<file path="config.mk">
export PLATFORM = ihp-sg13g2
export DESIGN_NAME = vme_cmd_sequencer
export DESIGN_NICKNAME = d
export VERILOG_FILES = /design/src/rtl/vme_cmd_sequencer.sv
export SDC_FILE = /design/constraint.sdc
export NUM_CORES = 1
export LEC_CHECK = 0
export BUFFER_PORTS_ARGS = -buffer_cell sg13g2_buf_2
export CAP_MARGIN = 20
export CORE_UTILIZATION = 57
export DETAILED_ROUTE_END_ITERATION = 6
export PLACE_DENSITY = 0.8
export RECOVER_POWER = 100
export SYNTH_ARGS = -nofsm -noshare
export SYNTH_HDL_FRONTEND = slang
export SYNTH_SLANG_ARGS = --single-unit
</file>
<file path="constraint.sdc">
create_clock -name clk -period 1.6 [get_ports clk]
set_input_delay 0.16 -clock clk [delete_from_list [all_inputs] [get_ports clk]]
set_output_delay 0.16 -clock clk [all_outputs]
set_load 0.01 [all_outputs]
</file>
<file path="src/rtl/vme_cmd_sequencer.sv">
// Command FIFO and sequencer feeding single-cycle A24/D16 commands to the VME master.
// Issues one command at a time, waits for the done strobe or a timeout, then idles GAP cycles.
module vme_cmd_sequencer #(
   parameter int DEPTH   = 16,
   parameter int AW      = 4,
   parameter int GAP     = 8,
   parameter int TIMEOUT = 1024
) (
   input  logic          clk,
   input  logic          rstn,
   input  logic          cmd_push,
   input  logic          cmd_wr,
   input  logic [22:0]   cmd_addr,
   input  logic [15:0]   cmd_data,
   output logic          cmd_full,
   output logic [AW:0]   cmd_count,
   output logic          vme_cmd,
   output logic          vme_wr,
   output logic          vme_rd,
   output logic [22:0]   vme_addr,
   output logic [15:0]   vme_wr_data,
   input  logic          vme_cmd_rd,
   input  logic [15:0]   vme_rd_data,
   output logic          rd_valid,
   output logic [22:0]   rd_addr,
   output logic [15:0]   rd_data,
   output logic          busy,
   output logic          ovf_err,
   output logic          tmo_err,
   input  logic          err_clr
);

   typedef enum logic [1:0] {S_IDLE, S_ISSUE, S_WAIT, S_GAP} state_t;

   typedef struct packed {
      logic        wr;
      logic [22:0] addr;
      logic [15:0] data;
   } cmd_t;

   localparam logic [AW:0] FULL_CNT = (AW+1)'(DEPTH);
   localparam logic [15:0] TMO_LAST = 16'(TIMEOUT - 1);
   localparam logic [15:0] GAP_LAST = 16'(GAP - 1);

   cmd_t          mem_q [DEPTH];
   cmd_t          head;
   state_t        state_q, state_d;
   logic [AW-1:0] wr_ptr_q, rd_ptr_q;
   logic [AW:0]   count_q, count_d;
   logic [15:0]   cnt_q, cnt_d;
   logic          wr_q, wr_d, rd_q, rd_d;
   logic [22:0]   addr_q, addr_d, rd_addr_q, rd_addr_d;
   logic [15:0]   wdata_q, wdata_d, rd_data_q, rd_data_d;
   logic          rd_valid_q, rd_valid_d;
   logic          ovf_q, ovf_d, tmo_q, tmo_d;
   logic          push_ok, pop, tmo_set;

   assign cmd_full  = (count_q == FULL_CNT);
   assign push_ok   = cmd_push & ~cmd_full;
   assign head      = mem_q[rd_ptr_q];

   always_comb begin
      // NOTE: every signal gets a default before the case so no path leaves one unassigned (no latches).
      state_d    = state_q;
      cnt_d      = cnt_q;
      wr_d       = wr_q;
      rd_d       = rd_q;
      addr_d     = addr_q;
      wdata_d    = wdata_q;
      rd_addr_d  = rd_addr_q;
      rd_data_d  = rd_data_q;
      rd_valid_d = 1'b0;
      pop        = 1'b0;
      tmo_set    = 1'b0;
      vme_cmd    = 1'b0;
      unique case (state_q)
         S_IDLE: begin
            if (count_q != '0) begin
               pop     = 1'b1;
               wr_d    = head.wr;
               rd_d    = ~head.wr;
               addr_d  = head.addr;
               wdata_d = head.data;
               state_d = S_ISSUE;
            end
         end
         S_ISSUE: begin
            vme_cmd = 1'b1;
            cnt_d   = '0;
            state_d = S_WAIT;
         end
         S_WAIT: begin
            // Done is tested before the timeout so a done on the last cycle still counts.
            if (vme_cmd_rd) begin
               if (rd_q) begin
                  rd_valid_d = 1'b1;
                  rd_data_d  = vme_rd_data;
                  rd_addr_d  = addr_q;
               end
               cnt_d   = '0;
               state_d = S_GAP;
            end else if (cnt_q == TMO_LAST) begin
               tmo_set = 1'b1;
               cnt_d   = '0;
               state_d = S_GAP;
            end else begin
               cnt_d = cnt_q + 16'd1;
            end
         end
         S_GAP: begin
            if (cnt_q == GAP_LAST) begin
               wr_d    = 1'b0;
               rd_d    = 1'b0;
               state_d = S_IDLE;
            end else begin
               cnt_d = cnt_q + 16'd1;
            end
         end
         default: state_d = S_IDLE;
      endcase

      unique case ({push_ok, pop})
         2'b10:   count_d = count_q + (AW+1)'(1);
         2'b01:   count_d = count_q - (AW+1)'(1);
         default: count_d = count_q;
      endcase

      // A new error on the same edge as err_clr wins.
      ovf_d = (ovf_q & ~err_clr) | (cmd_push & cmd_full);
      tmo_d = (tmo_q & ~err_clr) | tmo_set;
   end

   // NOTE: the storage array is deliberately not reset; pointers and count alone define valid entries.
   always_ff @(posedge clk) begin
      if (push_ok) mem_q[wr_ptr_q] <= '{wr: cmd_wr, addr: cmd_addr, data: cmd_data};
   end

   always_ff @(posedge clk or negedge rstn) begin
      if (!rstn) begin
         state_q    <= S_IDLE;
         wr_ptr_q   <= '0;
         rd_ptr_q   <= '0;
         count_q    <= '0;
         cnt_q      <= '0;
         wr_q       <= 1'b0;
         rd_q       <= 1'b0;
         addr_q     <= '0;
         wdata_q    <= '0;
         rd_addr_q  <= '0;
         rd_data_q  <= '0;
         rd_valid_q <= 1'b0;
         ovf_q      <= 1'b0;
         tmo_q      <= 1'b0;
      end else begin
         state_q    <= state_d;
         if (push_ok) wr_ptr_q <= wr_ptr_q + AW'(1);
         if (pop)     rd_ptr_q <= rd_ptr_q + AW'(1);
         count_q    <= count_d;
         cnt_q      <= cnt_d;
         wr_q       <= wr_d;
         rd_q       <= rd_d;
         addr_q     <= addr_d;
         wdata_q    <= wdata_d;
         rd_addr_q  <= rd_addr_d;
         rd_data_q  <= rd_data_d;
         rd_valid_q <= rd_valid_d;
         ovf_q      <= ovf_d;
         tmo_q      <= tmo_d;
      end
   end

   assign cmd_count   = count_q;
   assign vme_wr      = wr_q;
   assign vme_rd      = rd_q;
   assign vme_addr    = addr_q;
   assign vme_wr_data = wdata_q;
   assign rd_valid    = rd_valid_q;
   assign rd_addr     = rd_addr_q;
   assign rd_data     = rd_data_q;
   assign busy        = (state_q != S_IDLE) || (count_q != '0);
   assign ovf_err     = ovf_q;
   assign tmo_err     = tmo_q;

endmodule
</file>
After elaboration in Yosys (flattened, before gate mapping)

Memory sizes are Yosys's and may differ from the RTL's.
Index checks and enable logic that the tools add are counted.

Memories kept: 1
Input bits: 61
Register bits: 114
Memory bits (writable): 640
Output and inout bits: 91

Reductions and logical operators: 12
Add/subtract/negate cells: 5
Bitwise gates (word level): 9
Eq/ne operators: 12
Multiplexer cells: 26

Memories:

| memory | depth | width | rd ports | clocked after Yosys merged registers in | wr ports | RTL line | RTL |
|---|---|---|---|---|---|---|---|
| mem_q  | 16    | 40    | 1        | 0                                       | 1        | 45       | `cmd_t mem_q [DEPTH];` |

Operators by type and width:

| operator              | count |
|---|---|
| $mux 16               | 3 |
| $pmux 16 s3           | 1 |
| $add 16x1->16 const B | 1 |
| $eq 16x10->1 const B  | 1 |
| $eq 16x3->1 const B   | 1 |
| $mux 1                | 14 |
| $pmux 5 s2            | 1 |
| $reduce_and 3->1      | 3 |
| $add 4x1->4 const B   | 2 |
| $mux 2                | 4 |
| $pmux 2 s4            | 1 |
| $eq 2x2->1 const B    | 3 |
| $ne 2x2->1 const B    | 3 |
| $reduce_bool 2->1     | 3 |
| $add 5x1->5 const B   | 1 |
| $eq 5x5->1 const B    | 1 |
| $reduce_bool 5->1     | 1 |
| $sub 5x1->5 const B   | 1 |
| $and 1x1->1           | 4 |
| $eq 2x1->1 const B    | 2 |
| $pmux 1 s2            | 2 |
| $reduce_and 2->1      | 2 |
| $ne 3x3->1 const B    | 1 |
| $not 1->1             | 3 |
| other kinds (4)       | 5 |

Longest topological paths before layout

Gate-level depths: netlist of the first run.

Depth after elaboration: 5
Depth in mapped cells: 9

Least setup slack after synthesis of the first run

Ideal clock, no wire load.

Path type: register to register
Start: reg count_q[0] (netlist: cmd_count[0])
End: mem mem_q[0][0] in the netlist's numbering
Library setup time: 122 ps
Buffers on the path: 5
Slack: 337 ps
Cell stages (with the launch flop): 10
Arrival time: 1,141 ps
Cells stage by stage: dfrbpq_1 buf_8 nor4_2 a21oi_2 buf_8 buf_16 nand3_1 buf_8 buf_16 mux2_1

Word-level cells in the longest chain between the ends: 5

RTL lines:

| item                         | RTL line | RTL |
|---|---|---|
| start, declared              | 49       | `logic [AW:0] count_q, count_d;` |
| start signal, assigned       | 158      | `count_q <= count_d;` |
| $eq 5x5->1                   | 58       | `assign cmd_full = (count_q == FULL_CNT);` |
| $not 1->1                    | 59       | `assign push_ok = cmd_push & ~cmd_full;` |
| $and 1x1->1                  | 59       |  |
| $mux 1                       | 135      | `if (push_ok) mem_q[wr_ptr_q] <= '{wr: cmd_wr, addr: cmd_addr, data: cmd_data};` |
| $mux 1 (implied by the code) | 135      |  |
| end, declared                | 45       |  |

Every way passes these cells.

Worst setup path after layout of the first run

Start: reg count_q[2] (netlist: cmd_count[2])
End: reg wdata_q[11] (netlist: vme_wr_data[11])

Word-level cells in the longest chain between the ends: 2

RTL lines:

| item                       | RTL line | RTL |
|---|---|---|
| $reduce_bool 5->1          | 78       | `if (count_q != '0) begin` |
| $reduce_and 2->1 (no line) | n/a      |  |
| end signal, assigned       | 163      | `wdata_q <= wdata_d;` |
| end, declared              | 53       | `logic [15:0] wdata_q, wdata_d, rd_data_q, rd_data_d;` |

Every way passes these cells.
A chain may end at the register's enable or synchronous reset.

==> impl_results.md, run 1 <==
- Final hold vios: 0
- Setup violators final: 0
- Crit Path Max Fanout: 8
- Placed insts: between 3k and 4k
- Global-route wire length before repair: roughly 180 mm
- Die Span Y: between 300 and 400 um
- FF-to-FF Start: cmd_count[2]
- VDD IR-drop max: ~14 mV
- P&R area growth vs syn: 17.77%
- Nets: about 3.3k
- 1st-iter DRT viols: between 900 and 1k
- N_diodes: 0
- Clk_skew: about 0.0065 ns
- Share of cells above drive strength 1: 0.1050
- Synthesized area: 63250 um^2
- Vias in the first global route: ~22k
- Minimum clock period: 1.552 ns
- TritonCTS Sinks: approximately 750
- Syn_area_per_cell: 28.57 um^2
- Worst r2r dst: vme_wr_data[11]
- Largest net degree at the start of global routing: 17
- GR peak layer: Metal2
- Max-fanout violation count: 1
- Metal4 usage: 0.002290
- Commonest non-fill, non-tap cell in the layout: dfrbpq_1
- Count of final max-slew check failures: 0
- Crit path launch type: register
- Clock Pin Slew Worst Setup and Hold Paths: about 0.02 ns
- Failing checks: max-fanout violations
- Starting Density: 0.5782
- Post-route DRC violation count: 0
- GRT overflow: 0
- Fmax achieved: around 0.64 GHz
- Clk buf depth: 3
- Hold_sp: cmd_data[11]
- Final instance area: ~74000 um^2
- Rows: between 80 and 90
- Ys flop type: dfrbpq_1
- # IOs: 152
- WL per Instance: ~37 um
- Max cap viols: 0
- R2R depth: 9
- Drt via density: 6.374
- Slew @ Worst Pin: between 0.3 and 0.4 ns
- Initial antenna violation count: 0
- Via Count: ~21k
- 1st-pass router iterations: 5
- Slew headroom: 0.8522
- Crit Path Class: reg2reg
- Netlist cell types: 33
- CP startpoint: cmd_count[2]
- Tap cells: 0
- Seq/Total Area, Yosys: 0.5840
- Estimated wirelength of the detail-placed design: roughly 87 mm
- Root Driver: buf_16
- Post-Synthesis Cells: around 2.2k
- Most frequent cells in the layout: dfrbpq_1, mux2_1, tiehi
- PortBufs: between 150 and 200
- H-tree depth: 4
- Die W: 368.1 um
- Fin cells: between 3k and 4k
- Placed instance area: around 70000 um^2
- GP Congestion: between 0.5 and 0.6
- #FFs+latches synth: roughly 750
- Worst hold path type: in2reg
- Routed WL: around 120 mm
- Status: finished, violations left
- Skew-Pair Late Insertion Delay: 0.35 ns
- Req. time, crit path: roughly 1.8 ns
- Metal2 Use GR: 0.2805
- Cts bufs inserted: between 100 and 150
- Leakage: approximately 2800 nW
- Antenna viol nets, final: 0
- Power Density: between 900 and 1000 nW/um^2
- YS warnings: 1
- Setup crit end: vme_wr_data[11]
- CTS tree: built
- Total power: roughly 69 mW
- Register-to-register setup slack: around 0.048 ns
- Total core area: 109400 um^2
- Die Area: 135500 um^2
- Crit path DAT: 1.78 ns
- Metal3 global-route usage: 0.1798
- Core Util, Final: 0.6810
- GRT Overall Usage: 0.1132
- Period utilization: 0.9699
- CP Capture Type: register
==> sequential cells by signal, indices dropped and copies added (netlist names) <==
| signal | flops |
|---|---|
| rd_ptr_q | 4 |
| vme_wr_data | 16 |
| ovf_err | 1 |
| vme_addr | 23 |
| rd_addr | 23 |
| tmo_err | 1 |
| state_q | 2 |
| cnt_q | 16 |
| rd_data | 16 |
| vme_wr | 1 |
| mem_q | 640 |
| rd_valid | 1 |
| vme_rd | 1 |
| wr_ptr_q | 4 |
| cmd_count | 5 |
==> synth_stat cells, drive strengths merged (9+ instances only) <==
| cell type | n | area [um^2] |
|---|---|---|
| dfrbpq | 754 | 36940 |
| mux2 | 686 | 12450 |
| buf | 273 | 4215 |
| mux4 | 161 | 6134 |
| a22oi | 79 | 857.0 |
| a21oi | 49 | 450.0 |
| a21o | 42 | 533.4 |
| nor2 | 29 | 210.5 |
| nand3 | 18 | 163.3 |
| nand2 | 17 | 123.4 |
| xnor2 | 13 | 188.7 |
| inv | 10 | 54.43 |
| nor3 | 10 | 90.72 |
| nor2b | 9 | 81.65 |
| nor4 | 9 | 130.6 |
| o21ai | 9 | 81.65 |
==> timing repair <==
action,in CTS,in global routing
setup endpoints to repair,10,176
pin swaps,1,2
resized for setup,3,9
setup buffers,2,3
gates cloned,0,0
hold buffers,44,2
endpoints found under the hold margin,69,4
==> final cells by class <==
type | count | area (um^2)
clock buffers | 114 | 5171
fillers | 4439 | 34900
inverters | 10 | 54.43
multi-input cells | 1176 | 22040
flip-flops and latches | 754 | 36940
tie cells | 640 | 4645
repair buffers | 572 | 5641
==> stage by stage <==
| stage | hold WS, ns | setup TNS, ns | worst slack (ns) |
|---|---|---|---|
| global placement | 0.2809 | 0 | 0.03150 |
| global route | 0.004200 | -0.03329 | -0.01995 |
| floorplan | 0.2570 | 0 | 0.3367 |
| detailed placement | 0.2878 | -0.08599 | -0.02902 |
| CTS | 0.003455 | 0 | 0.006752 |
| finish | 0.03830 | 0 | 0.04813 |
==> worst max-delay path: stages (launching register included) <==
cell and delay, ns:
dfrbpq_2 0.20, or4_1 0.27, buf_8 0.11, o21ai_1 0.19
buf_8 0.17, buf_8 0.09, buf_8 0.08, buf_4 0.12
a21oi_1 0.07, a21o_1 0.13
==> worst min-delay path by stage <==
stage | endpoint | slack (ns) | cells after the start
floorplan | cmd_count[0] | 0.26 | 0
global placement | tmo_err | 0.28 | 2
detailed placement | tmo_err | 0.29 | 2
CTS | mem_q[1][11] | 0.003 | 2
global route | mem_q[11][27] | 0.004 | 2
finish | mem_q[1][11] | 0.04 | 2
==> logic make-up (layout without fill, tap and decap cells) <==
kind of cell              count (synthesis)  in the layout  share of synthesized area
AOI/OAI and AO/OA                       182            182                    0.03108
xor gates and xnor gates                 18             18                   0.004131
buffers and inverters                   283            696                    0.06750
DFF                                     754            754                     0.5840
muxes                                   847            847                     0.2938
other                                     1            640                  0.0001148
and+or+nand+nor                         129            129                    0.01936
==> metal layers <==
metal	wire [um]	vias to the layer above	part of all wire
Metal4	2999	2	0.025
Metal2	64020	10010	0.53
Metal5	23	-	0.00019
Metal3	52910	424	0.44
Metal1	-	10380	-
==> power breakdown <==
| part | total (mW) | internal [mW] | switching (mW) |
|---|---|---|---|
| clock network | 15.7 | 10.3 | 5.41 |
| logic | 12.3 | 7.52 | 4.77 |
| registers | 40.5 | 37.3 | 3.26 |
| total | 68.5 | 55.1 | 13.4 |
No activity file was read; power rests on OpenSTA's default activity.
==> run 2, diff against run 1 <==
CORE_UTILIZATION = 40   (was 57)
PLACE_DENSITY = 0.6   (was 0.8)
==> impl_results.md, run 2 (synthesis gave the netlist of run 1 again) <==
- Status: finished, violations left
- Failing checks: max-fanout violations
- Die Span Y: 432.7 um (+18%)
- H-tree depth: 4 (unchanged)
- Vias in the first global route: 22.23k (+0.077%)
- Power Density: 910.3 nW/um^2 (-1.1%)
- Setup violators final: 0 (unchanged)
- GP Congestion: 0.5020 (-4.0%)
- Register area: 36940 um^2 (about the same)
- Placed instance area: 69120 um^2 (+0.73%)
- Placed insts: 3099 (-0.064%)
- Core Util, Final: 0.4832 (-0.1977)
- Die W: 432.7 um (+18%)
- Slowest CP cell: nor4_2
- Metal3 routed WL: 58.26 mm (+10%)
- Worst hold path type: in2reg
- Filler Cells Inserted: 8298 (+87%)
- Crit Path Max Fanout: 8 (unchanged)
- 1st-pass router iterations: 4 (-1)
- Register-to-register setup slack: 0.14 ns (+0.09 ns)
- P&R area growth vs syn: 19.22%
- GRT Overall Usage: 0.08323 (-0.02999)
- Clk_skew: 0.03800 ns (+0.03155 ns)
- Starting Density: 0.4053 (-0.1729)
- CTS tree: built
- Crit Path Class: reg2reg
- Final instance area: 75410 um^2 (+1.2%)
- TritonCTS Sinks: 754 (unchanged)
- Leakage: 5634 nW (+100%)
- Crit path DAT: 1.71 ns (-0.07 ns)
- Final hold vios: 0 (unchanged)
- 1st-iter DRT viols: 764 (-21%)
- WL Metal2: 62.87 mm (-1.8%)
- Total power: 68.65 mW (+0.14%)
- Rows: 104 (+20%)
- Crit path buf inv count: 6 (+1)
- Share of cells above drive strength 1: 0.1182 (+0.01318)
- Multi-input logic area: 22060 um^2 (+0.12%)
- Estimated wirelength of the detail-placed design: 89.99 mm (+3.0%)
- Routed WL: 122.1 mm (+1.8%)
- Crit path launch type: register
- Commonest non-fill, non-tap cell in the layout: dfrbpq_1
- Drt via density: 6.060 (-4.9%)
- Slew @ Worst Pin: 0.3876 ns (+0.01700 ns)
- N_diodes: 0 (unchanged)
- Clock Pin Slew Worst Setup and Hold Paths: 0.03 ns (about the same)
- Fmax achieved: 0.6826 GHz (+5.9%)
- Root Driver: buf_16
- Largest register FFs: 640 (unchanged)
- Cts bufs inserted: 112 (unchanged)
- Largest net degree at the start of global routing: 17 (unchanged)
- GRT overflow: 0 (unchanged)
- PortBufs: 151 (unchanged)
- VDD IR-drop max: 17.21 mV (+21%)
- Req. time, crit path: 1.85 ns (+0.02 ns)
- Count of final max-slew check failures: 0 (unchanged)
- Period utilization: 0.9156 (-0.05436)
- # IOs: 152 (unchanged)
- Slew headroom: 0.8454 (-0.006779)
- Crit path top cell by count: buf_4
- CP Capture Type: register
- Die Area: 187200 um^2 (+38%)
- Post-route DRC violation count: 0 (unchanged)
- Max cap viols: 0 (unchanged)
- CP delay by family, top: buffers and inverters
- WL per Instance: 37.09 um (+0.99%)
- Max-fanout violation count: 1 (unchanged)
- Global-route wire length before repair: 179.8 mm (+0.52%)
- Minimum clock period: 1.465 ns (-0.08697 ns)
- CP max stage delay: 0.21 ns (-0.06 ns)
- Total core area: 156100 um^2 (+43%)
- Fin cells: 3291 (+0.77%)
- Routed length on Metal4: 848 um (-72%)
- Antenna viol nets, final: 0 (unchanged)
- Fin Hold WS: 0.07756 ns (+0.03926 ns)
- Nets: 3352 (+0.75%)
- Largest reg by FF count: mem_q
- Most frequent cells in the layout: dfrbpq_1, mux2_1, tiehi
- Skew-Pair Late Insertion Delay: 0.37 ns (+0.02 ns)
- Initial antenna violation count: 1 (+1)
- Clk buf depth: 3 (unchanged)
- Tap cells: 0 (unchanged)
- Via Count: 19.94k (-4.2%)
- CP Cell Sequence: nor4_2, a21oi_2, buf_4, buf_1, nand3_1, buf_4, buf_4, buf_2, buf_4, mux2_1
-- run 2: repair_timing --
item,in CTS,in global routing
endpoints found under the hold margin,81,19
setup endpoints to repair,15,432
resized for setup,1,47
pin swaps,1,5
setup buffers,1,25
hold buffers,46,6
gates cloned,0,0
-- run 2: final timing paths --
| kind | start | endpoint | cells past startpoint |
|---|---|---|---|
| min | cmd_addr[12] | mem_q[11][28] | 2 |
| min in group asynchronous | rstn | cnt_q[11] | 1 |
| max | cmd_count[3] | mem_q[9][5] | 10 |
| max reg2reg | cmd_count[3] | mem_q[9][5] | 10 |
| min reg2reg | vme_wr_data[10] | vme_wr_data[10] | 1 |
| max in group asynchronous | rstn | wr_ptr_q[1] | 4 |
-- run 2: final cells by class --
| type | instances | area share |
|---|---|---|
| clock buffer | 114 | 0.06857 |
| inverter | 10 | 0.0007218 |
| multi-input combinational | 1176 | 0.2926 |
| sequential | 754 | 0.4899 |
| tie | 640 | 0.06160 |
| timing repair buffer | 597 | 0.08664 |
-- run 2: where the power goes --
part           switching [mW]  internal (mW)
clock                    5.52           10.3
combinational            4.68           7.78
sequential               3.06           37.3
-- run 2: through the flow --
step | worst slack (ns) | TNS [ns]
after floorplan | 0.3367 | 0
after global placement | -0.02534 | -0.02534
after detailed placement | -0.01948 | -0.1052
after CTS | 0.02589 | 0
after global routing | -0.02772 | -0.1094
final | 0.1351 | 0
-- run 2: routing by layer --
layer,vias to the layer above,part of all wire,global-route usage
Metal1,10420,-,-
Metal2,9412,0.52,0.1907
Metal4,8,0.0069,0.0003104
Metal5,-,0.00074,0
Metal3,103,0.48,0.1454
-- run 2: worst reg2reg max path, stage delays in order (launching register included) --
cell	delay (ns)
dfrbpq_1	0.20
nor4_2	0.21
a21oi_2	0.09
buf_4	0.11
buf_1	0.10
nand3_1	0.05
buf_4	0.10
buf_4	0.09
buf_2	0.09
buf_4	0.13
mux2_1	0.17
